[config.mk]
export PLATFORM = ihp-sg13g2
export DESIGN_NAME = pkt_disassembler
export DESIGN_NICKNAME = d
export VERILOG_FILES = /design/src/rtl/pkt_disassembler.sv
export SDC_FILE = /design/constraint.sdc
export NUM_CORES = 1
export LEC_CHECK = 0
export ABC_AREA = 1
export BUFFER_PORTS_ARGS = -buffer_cell sg13g2_buf_2
export CELL_PAD_IN_SITES_DETAIL_PLACEMENT = 1
export CELL_PAD_IN_SITES_GLOBAL_PLACEMENT = 1
export CORE_MARGIN = 20
export CORE_UTILIZATION = 40
export DETAILED_ROUTE_END_ITERATION = 7
export GPL_ROUTABILITY_DRIVEN = 0
export PLACE_DENSITY = 0.87
export SYNTH_ARGS = -nofsm -noshare
export SYNTH_HDL_FRONTEND = slang
export SYNTH_SLANG_ARGS = --single-unit
[constraint.sdc]
create_clock -name clk -period 4.2 [get_ports clk]
set_input_delay 0.21 -clock clk [delete_from_list [all_inputs] [get_ports clk]]
set_output_delay 0.21 -clock clk [all_outputs]
set_load 0.02 [all_outputs]
[src/rtl/pkt_disassembler.sv]
// rtl/pkt_disassembler.sv - SpiNNaker multicast packet checker and event-key extractor
//
// Purpose:
//    Receive-side counterpart of the multicast packet assembler. Accepts
//    72-bit SpiNNaker packets ([71:40] payload, [39:8] key, [7:0] header),
//    checks odd parity and packet type, applies a key mask/value filter and
//    forwards the key of every surviving multicast packet as a 32-bit event.
//    Dropped packets are counted in three saturating counters.
//
//    Stage 1 registers the accepted packet and classifies it. Stage 2 is an
//    output register plus one park (skid) register, so pkt_rdy_out is fully
//    registered and never depends combinationally on evt_rdy_in.
//
// Ports:
//    clk                 clock
//    reset               asynchronous, active-high reset
//    filt_msk_in         key filter mask (0 = accept every key)
//    filt_val_in         key filter match value
//    cnt_clr_in          synchronous clear of all counters (wins over increments)
//    pkt_data_in         incoming packet
//    pkt_vld_in          packet valid
//    pkt_rdy_out         packet ready (registered)
//    evt_data_out        extracted key
//    evt_pld_out         payload travelling with the key (optional)
//    evt_pld_flg_out     payload-present flag hdr[1] (optional)
//    evt_vld_out         event valid
//    evt_rdy_in          event ready
//    par_err_cnt_out     parity-error count
//    type_drop_cnt_out   non-multicast packet count
//    filt_drop_cnt_out   filtered-out multicast count
//
// Configuration:
//    PKT_DISASSEMBLER_PLD_EN  when defined, adds evt_pld_out / evt_pld_flg_out

module pkt_disassembler #(
   parameter int PACKET_BITS = 72,
   parameter int CNT_BITS    = 16
) (
   input  logic                   clk,
   input  logic                   reset,
   input  logic [31:0]            filt_msk_in,
   input  logic [31:0]            filt_val_in,
   input  logic                   cnt_clr_in,
   input  logic [PACKET_BITS-1:0] pkt_data_in,
   input  logic                   pkt_vld_in,
   output logic                   pkt_rdy_out,
   output logic [31:0]            evt_data_out,
`ifdef PKT_DISASSEMBLER_PLD_EN
   output logic [31:0]            evt_pld_out,
   output logic                   evt_pld_flg_out,
`endif
   output logic                   evt_vld_out,
   input  logic                   evt_rdy_in,
   output logic [CNT_BITS-1:0]    par_err_cnt_out,
   output logic [CNT_BITS-1:0]    type_drop_cnt_out,
   output logic [CNT_BITS-1:0]    filt_drop_cnt_out
);

   // Event word carried through stage 2: key, optionally {flag, payload, key}.
`ifdef PKT_DISASSEMBLER_PLD_EN
   localparam int EVT_BITS = 65;
`else
   localparam int EVT_BITS = 32;
`endif

   localparam int CNT_PAR  = 0;
   localparam int CNT_TYPE = 1;
   localparam int CNT_FILT = 2;

   // ---------------------------------------------------------------
   // Stage 1: accepted packet and its classification
   // ---------------------------------------------------------------
   logic                   s1_vld_q, s1_vld_d;
   logic [PACKET_BITS-1:0] s1_pkt_q, s1_pkt_d;

   logic [7:0]             s1_hdr;
   logic [31:0]            s1_key;
   logic [31:0]            s1_pld;
   logic                   s1_par_ok;
   logic                   s1_is_mc;
   logic                   s1_filt_ok;
   logic                   s1_par_drop;
   logic                   s1_type_drop;
   logic                   s1_filt_drop;
   logic                   s1_fwd;
   logic [EVT_BITS-1:0]    s1_evt;

   assign s1_hdr = s1_pkt_q[7:0];
   assign s1_key = s1_pkt_q[39:8];
   assign s1_pld = s1_pkt_q[71:40];

   // Odd parity over header and key; payload only takes part when hdr[1] says
   // it is present.
   assign s1_par_ok  = ^{s1_hdr, s1_key, (s1_pld & {32{s1_hdr[1]}})};
   assign s1_is_mc   = (s1_hdr[7:6] == 2'b00);
   assign s1_filt_ok = ((s1_key & filt_msk_in) == (filt_val_in & filt_msk_in));

   // Priority classification: exactly one outcome per valid packet.
   assign s1_par_drop  = s1_vld_q && !s1_par_ok;
   assign s1_type_drop = s1_vld_q &&  s1_par_ok && !s1_is_mc;
   assign s1_filt_drop = s1_vld_q &&  s1_par_ok &&  s1_is_mc && !s1_filt_ok;
   assign s1_fwd       = s1_vld_q &&  s1_par_ok &&  s1_is_mc &&  s1_filt_ok;

`ifdef PKT_DISASSEMBLER_PLD_EN
   assign s1_evt = {s1_hdr[1], (s1_hdr[1] ? s1_pld : 32'h0), s1_key};
`else
   assign s1_evt = s1_key;
`endif

   // ---------------------------------------------------------------
   // Stage 2: output register plus park register
   // ---------------------------------------------------------------
   logic                out_vld_q, out_vld_d;
   logic [EVT_BITS-1:0] out_q, out_d;
   logic                park_vld_q, park_vld_d;
   logic [EVT_BITS-1:0] park_q, park_d;
   logic                pkt_rdy_q, pkt_rdy_d;

   logic                evt_pop;
   logic                pkt_hs;
   logic                s1_hold;

   always_comb begin
      out_vld_d  = out_vld_q;
      out_d      = out_q;
      park_vld_d = park_vld_q;
      park_d     = park_q;
      s1_vld_d   = s1_vld_q;
      s1_pkt_d   = s1_pkt_q;

      evt_pop = out_vld_q && evt_rdy_in;
      pkt_hs  = pkt_vld_in && pkt_rdy_q;

      if (park_vld_q) begin
         // Parked event is always older than stage 1, so it moves first; a
         // forwardable stage-1 event refills the park slot behind it.
         if (evt_pop) begin
            out_d      = park_q;
            park_vld_d = s1_fwd;
            if (s1_fwd) begin
               park_d = s1_evt;
            end
         end
      end else if (out_vld_q && !evt_pop) begin
         // Output stalled: catch the stage-1 event in the park register.
         if (s1_fwd) begin
            park_vld_d = 1'b1;
            park_d     = s1_evt;
         end
      end else begin
         out_vld_d = s1_fwd;
         if (s1_fwd) begin
            out_d = s1_evt;
         end
      end

      // Stage 1 can only be blocked when both stage-2 slots are occupied and
      // nothing leaves; dropped packets never block.
      s1_hold = s1_fwd && park_vld_q && !evt_pop;

      if (pkt_hs) begin
         s1_vld_d = 1'b1;
         s1_pkt_d = pkt_data_in;
      end else if (!s1_hold) begin
         s1_vld_d = 1'b0;
      end

      // Drop ready while the park slot is filling or full, and come back only
      // once it has been empty for a full cycle. Ready high therefore
      // guarantees stage 1 will be free at the accepting edge.
      pkt_rdy_d = !park_vld_d && !park_vld_q;
   end

   always_ff @(posedge clk or posedge reset) begin
      if (reset) begin
         s1_vld_q   <= 1'b0;
         s1_pkt_q   <= '0;
         out_vld_q  <= 1'b0;
         out_q      <= '0;
         park_vld_q <= 1'b0;
         park_q     <= '0;
         pkt_rdy_q  <= 1'b0;
      end else begin
         s1_vld_q   <= s1_vld_d;
         s1_pkt_q   <= s1_pkt_d;
         out_vld_q  <= out_vld_d;
         out_q      <= out_d;
         park_vld_q <= park_vld_d;
         park_q     <= park_d;
         pkt_rdy_q  <= pkt_rdy_d;
      end
   end

   // ---------------------------------------------------------------
   // Saturating drop counters, one edge after classification
   // ---------------------------------------------------------------
   logic [2:0]          cnt_inc;
   logic [CNT_BITS-1:0] cnt_q [3];
   logic [CNT_BITS-1:0] cnt_d [3];

   assign cnt_inc[CNT_PAR]  = s1_par_drop;
   assign cnt_inc[CNT_TYPE] = s1_type_drop;
   assign cnt_inc[CNT_FILT] = s1_filt_drop;

   always_comb begin
      for (int i = 0; i < 3; i++) begin
         cnt_d[i] = cnt_q[i];
         if (cnt_clr_in) begin
            // A coincident increment is intentionally lost.
            cnt_d[i] = '0;
         end else if (cnt_inc[i] && (cnt_q[i] != {CNT_BITS{1'b1}})) begin
            cnt_d[i] = cnt_q[i] + CNT_BITS'(1);
         end
      end
   end

   always_ff @(posedge clk or posedge reset) begin
      if (reset) begin
         for (int i = 0; i < 3; i++) begin
            cnt_q[i] <= '0;
         end
      end else begin
         for (int i = 0; i < 3; i++) begin
            cnt_q[i] <= cnt_d[i];
         end
      end
   end

   // ---------------------------------------------------------------
   // Outputs
   // ---------------------------------------------------------------
   assign pkt_rdy_out       = pkt_rdy_q;
   assign evt_vld_out       = out_vld_q;
   assign evt_data_out      = out_q[31:0];
`ifdef PKT_DISASSEMBLER_PLD_EN
   assign evt_pld_out       = out_q[63:32];
   assign evt_pld_flg_out   = out_q[64];
`endif
   assign par_err_cnt_out   = cnt_q[CNT_PAR];
   assign type_drop_cnt_out = cnt_q[CNT_TYPE];
   assign filt_drop_cnt_out = cnt_q[CNT_FILT];

endmodule

==> impl_metrics.ini, run 1 <==
[run_status]
outcome = complete, but fails checks
violations = max-fanout violations

[power_and_ir_drop]
power.density_nw_per_um2 = 206
p_int_w = 0.00372
leakagePower_nw = 1470
vdd_drop_max_uv = 8260
p_seq_frac = 0.551
switching_power_w = 0.000775
switching_share = 0.172
pwr-share-comb = 0.069
clkPwrFrac = 0.380

[routing]
drt_iter0_drc = 426
wl_per_cell_um = 32.7
totalWireLength_um = 45100
drc = 0
firstDrtPassIters = 4
postRouteAntennaNets = 0
via_per_inst = 6.10
route.vias.total = 8394

[placement]
place_hpwl_um = 35600
portBuffers = 222
placed_cell_area_um2 = 20300

[die]
core-area_um2 = 45300
die_h_um = 254
ios = 223
rows = 56
initial_core_util = 0.406
fp.dieW_um = 254
dieArea_um2 = 64700
n_tap_cell = 0

[final_layout]
final_area_um2 = 21900
drive_above_1_share = 0.269
nets = 1516
diodes = 0
areaGrowthSynthToFinish_pct = 18.9
fill_cells = 3067

[sta]
tightest_slew_ns = 0.368
relSlewSlack = 0.853
tns_ns = 0
slew_violations = 0
setup_violations = 0
period_minus_slack_ns = 2.63
grt_setup_unrepaired = false
fin_crit_sh = 0.626
hold_violations = 0
fin_skew_ns = 0.00547
fmax_mhz = 380
fanout_violations = 1

[setup_path]
rr_startpoint = s1_pkt_q[16]$_DFFE_PP0P_
crit_type = flop to flop
cp_data_arrival_time_ns = 2.88
cp.required_ns = 4.45
slowest_stage = dfrbpq_1
cp-start-kind = flop
cp_max_fo = 8
cp_slowest_stage_delay_ns = 0.29
crit_chain = xor2_1, nand2_1, nand2_1, xnor2_1, nand2_1, nand2_1, nand2_2, nand3_1, nand3_1, nand2_2, nand4_1, nand2_2, buf_1, buf_1, buf_1, nand3_1, nand2_2
cp-startpoint = s1_pkt_q[16]$_DFFE_PP0P_
cp_num_buf_inv = 3
crit_family = simple AND/OR/NAND/NOR gates
critPathCaptureType = flop

[global_routing]
grt_max_degree = 17
grtUsagemetal4 = 0.00295
overflow = 0
grt_pass1_vias = 8848
grt_pass1_wl_um = 67000
grt_use_metal2 = 0.237
gr-usage-metal3 = 0.132
antenna_found_initial = 0
top_usage_layer = Metal2
grt_use_total = 0.0900

[clock_network]
cts-root-buf = buf_8
cts-resized-gates = 0
tritoncts.num_buffers = 49
cts_htree_levels = 5
cts.clk_slew.worst_paths_ns = 0.03
clock_path_buffers = 3
clock_latency_ns = 0.37
cts_setup_buffers = 0
cts_tree = built
clock_sinks = 188

[synth]
post-synth-top-count-cell = dfrbpq_1
yosysTopAreaCell = dfrbpq_1
synth_top_area_frac = 0.501
synthFlopType = dfrbpq_1
avgSynthCellArea_um2 = 17.0
synth.ff_latch_count = 188
synth.area.top_cells = dfrbpq_1 50%, mux2_1 8.9%, nand2_1 5.9%
netlist_instances = 1080
synth_warnings = 1
syn-cell-area_um2 = 18400
synthTopCellsByCount = 188 x dfrbpq_1, 150 x nand2_1, 90 x mux2_1
ys_seq_area_frac = 0.501
ys_types = 29
synth_fp_nets = 1221

[hold_path]
worstHoldStart = pkt_data_in[13]
hold_path_class = input port to flop

[job]
max_cap_viol_count = 0
[registers in the layout, summed over array words and instances (netlist names)]
name and count:
s1_pkt_q 72, evt_data_out 32, park_q 32, filt_drop_cnt_out 16, par_err_cnt_out 16, type_drop_cnt_out 16
evt_vld_out 1, park_vld_q 1, pkt_rdy_out 1, s1_vld_q 1
[routing by layer]
metal | share of wire | routed length [um]
Metal2 | 0.56 | 25400
Metal3 | 0.41 | 18300
Metal4 | 0.028 | 1250
Metal5 | 0.0013 | 59
[cell type report]
class | count | area (um^2) | area share
clock buffer | 49 | 1500 | 0.0688
clock inverter | 4 | 21.8 | 0.000996
inverter | 57 | 314 | 0.0144
multi-input combinational | 758 | 8040 | 0.368
sequential | 188 | 9210 | 0.421
timing repair buffer | 321 | 2780 | 0.127
[worst reg2reg max path: cells and delay by family (launching register included)]
kind | cells | stage delay (ns)
xor gates and xnor gates | 2 | 0.28
buffers and inverters | 3 | 0.60
DFF | 1 | 0.29
and+or+nand+nor | 12 | 1.34
[timing repair]
action                     4_1_cts  5_1_grt
hold buffers                     2        3
setup endpoints to repair        0        0
hold endpoints to repair         2        3
[cell usage in the layout, fill, tap and decap left out, types with 16 or more instances in the layout]
cell type  instances
buf_2            222
a21oi_1           62
dfrbpq_1         188
buf_1             94
o21ai_1           62
buf_16            16
nand2_2           83
nor3_1            16
nand2_1          150
nor2_1            67
xnor2_1           55
buf_8             33
nand3_1           63
nand4_1           34
xor2_1            27
inv_1             59
mux2_1            90
[cells by family after synthesis]
family / share of synthesized area
flip-flops: 0.501
multiplexers: 0.0888
AND/OR/NAND/NOR: 0.220
buffers and inverters: 0.0623
XOR/XNOR: 0.0647
AO/OA/AOI/OAI: 0.0632
[final timing paths]
| path | cells after the start | slack [ns] | end |
|---|---|---|---|
| min in group asynchronous | 3 | 0.36 | park_q[3]$_DFFE_PP0P_ |
| max | 17 | 1.57 | evt_data_out[1]$_DFFE_PP0P_ |
| min | 2 | 0.03 | s1_pkt_q[13]$_DFFE_PP0P_ |
| min reg2reg | 2 | 0.28 | evt_data_out[15]$_DFFE_PP0P_ |
| max reg2reg | 17 | 1.57 | evt_data_out[1]$_DFFE_PP0P_ |
| max in group asynchronous | 7 | 2.97 | park_q[16]$_DFFE_PP0P_ |
[power by group through the flow]
stage	combinational [W]	sequential, W	clock (W)
floorplan	0.000220	0.00250	0
global placement	0.000295	0.00250	0
detailed placement	0.000306	0.00250	0
CTS	0.000310	0.00248	0.00173
global route	0.000345	0.00248	0.00180
finish	0.000310	0.00248	0.00171
[through the flow]
step / setup WS (ns) / hold slack [ns] / std cells / power, W / util
after global placement: 1.74 / 0.275 / 1319 / 0.00279 / 0.447
after CTS: 1.59 / 0.00237 / 1374 / 0.00452 / 0.481
final: 1.57 / 0.0324 / 1377 / 0.00450 / 0.482
after global routing: 1.30 / 0.0000164 / 1377 / 0.00463 / 0.482
after floorplan: 0.592 / 0.266 / 1080 / 0.00272 / -
after detailed placement: 1.67 / 0.279 / 1319 / 0.00281 / 0.447
No activity file was read; power rests on OpenSTA's default activity.
==> run 2: changes to the inputs <==
- clock period: 4.2 -> 2.6 ns (I/O delays scaled with it)
==> run 2 against run 1 <==
Compared with the run above: the run still ends with max-fanout violations unresolved; global-route usage up 1.2 points; final cell count up 5.8%; clock power up 64%; sequential power up 61%; critical endpoint is now park_q[1]$_DFFE_PP0P_; highest routed layer is now Metal4.
==> impl_metrics.ini, run 2 (synthesis results as in run 1) <==
[run_status]
violations = max-fanout violations
outcome = complete, but fails checks

[power_and_ir_drop]
vdd_drop_max_uv = 5420
switching_power_w = 0.00131
clkPwrFrac = 0.379
fin_total_pwr_w = 0.00738
power.density_nw_per_um2 = 320
switching_share = 0.178
leakagePower_nw = 1410
p_seq_frac = 0.542
p_int_w = 0.00607
pwr-share-comb = 0.079

[routing]
wl_per_cell_um = 35.1
via_per_inst = 6.26
totalWireLength_um = 51100
postRouteAntennaNets = 0
firstDrtPassIters = 5
route.vias.total = 9127
drc = 0
drt_iter0_drc = 486

[sta]
setup_violations = 0
setup_slack_ns = 0.221
period_minus_slack_ns = 2.38
fanout_violations = 1
fin_skew_ns = 0.00910
fmax_mhz = 420
fin_crit_sh = 0.915
hold_violations = 0
slew_violations = 0
tightest_slew_ns = 0.356
relSlewSlack = 0.858

[die]
die_h_um = 254
initial_core_util = 0.406
ios = 223
dieArea_um2 = 64700
core-area_um2 = 45300
fp.dieW_um = 254
rows = 56
n_tap_cell = 0

[setup_path]
cp_data_arrival_time_ns = 2.63
crit_family = simple AND/OR/NAND/NOR gates
r2r-end = park_q[1]$_DFFE_PP0P_
cp_slowest_stage_delay_ns = 0.30
cp_max_fo = 8
cp-start-kind = flop
cp.required_ns = 2.85
rr_startpoint = s1_pkt_q[23]$_DFFE_PP0P_
r2r_cells = 17
rrSetupSlack_ns = 0.22
crit_chain = xnor2_1, nand2_1, nand2_1, xnor2_1, nand2_1, nand2_1, nand2_2, nand3_1, nand2_2, nand2_1, nand3_1, nor3_2, buf_2, buf_1, buf_1, nand4_1, nand2_1
slowest_stage = dfrbpq_1
critPathCaptureType = flop
cp_num_buf_inv = 3
crit_top_cell = nand2_1
crit_type = flop to flop

[final_layout]
largest_reg_flops = 72
drive_above_1_share = 0.258
layout_commonest_cell = buf_2
fill_cells = 3019
areaGrowthSynthToFinish_pct = 25.5
diodes = 0
multi_input_area_um2 = 8040
stdcell_count = 1457
regMostFlops = s1_pkt_q
nets = 1596
final_core_utilization = 0.509
seq_area_um2 = 9210
final_cell_mix = 225 x buf_2, 188 x dfrbpq_1, 150 x nand2_1

[clock_network]
cts-root-buf = buf_8
clock_latency_ns = 0.38
cts.clk_slew.worst_paths_ns = 0.03
clock_path_buffers = 3
cts_htree_levels = 5
tritoncts.num_buffers = 49
cts_tree = built
clock_sinks = 188

[global_routing]
grt_max_degree = 17
antenna_found_initial = 0
overflow = 0
grt_use_total = 0.102
grt_pass1_vias = 9416
grt_pass1_wl_um = 74900

[job]
max_cap_viol_count = 0

[placement]
dp_slack_ns = 0.214
place_inst = 1326
place_hpwl_um = 36400
portBuffers = 222

[hold_path]
hold_path_class = input port to async pin
## run 2: per-layer routing
layer   up-vias  track usage  share of wire  wire length [um]
Metal1     4474            -              -                 -
Metal2     4399        0.281           0.57             29400
Metal3      254        0.141           0.39             19900
Metal4        0      0.00215          0.037              1870
Metal5        -            0              0                 0
## run 2: how the worst max path moves through the flow
stage               cells after the start                          endpoint                             start  slack [ns]
floorplan                               1       evt_data_out[0]$_DFFE_PP0P_                             reset        0.64
finish                                 17             park_q[1]$_DFFE_PP0P_          s1_pkt_q[23]$_DFFE_PP0P_        0.22
CTS                                    17             park_q[4]$_DFFE_PP0P_          s1_pkt_q[23]$_DFFE_PP0P_        0.15
global placement                       20  filt_drop_cnt_out[0]$_DFFE_PP0P_  filt_drop_cnt_out[0]$_DFFE_PP0P_        0.29
detailed placement                     20  filt_drop_cnt_out[0]$_DFFE_PP0P_  filt_drop_cnt_out[0]$_DFFE_PP0P_        0.21
global route                           15            park_q[11]$_DFFE_PP0P_          s1_pkt_q[23]$_DFFE_PP0P_       -0.01
## run 2: through the flow
step / hold slack [ns] / TNS (ns) / cell area, um^2
after floorplan: 0.244 / 0 / 18400
after global placement: 0.275 / 0 / 20300
after detailed placement: 0.279 / 0 / 20300
after CTS: 0.0237 / 0 / 23000
after global routing: 0.0367 / -0.0181 / 23100
final: 0.0569 / 0 / 23100
## run 2: timing repair
item | 4_1_cts | 5_1_grt
gates resized for setup | 0 | 1
setup buffers | 0 | 5
hold endpoints to repair | 73 | 0
setup endpoints to repair | 0 | 37
hold buffers | 73 | 0
## run 2: power groups by stage
stage                     clock network (W)  registers, W  logic (W)
after global placement                    0       0.00403   0.000479
after floorplan                           0       0.00402   0.000356
final                               0.00280       0.00400   0.000581
after global routing                0.00293       0.00401   0.000636
after CTS                           0.00280       0.00400   0.000572
after detailed placement                  0       0.00404   0.000500
## run 2: cell type report
| type | count | share of cell area |
|---|---|---|
| clock inverter | 4 | 0.000944 |
| inverter | 57 | 0.0137 |
| sequential | 188 | 0.399 |
| timing repair buffer | 401 | 0.173 |
| clock buffer | 49 | 0.0652 |
| multi-input combinational | 758 | 0.348 |
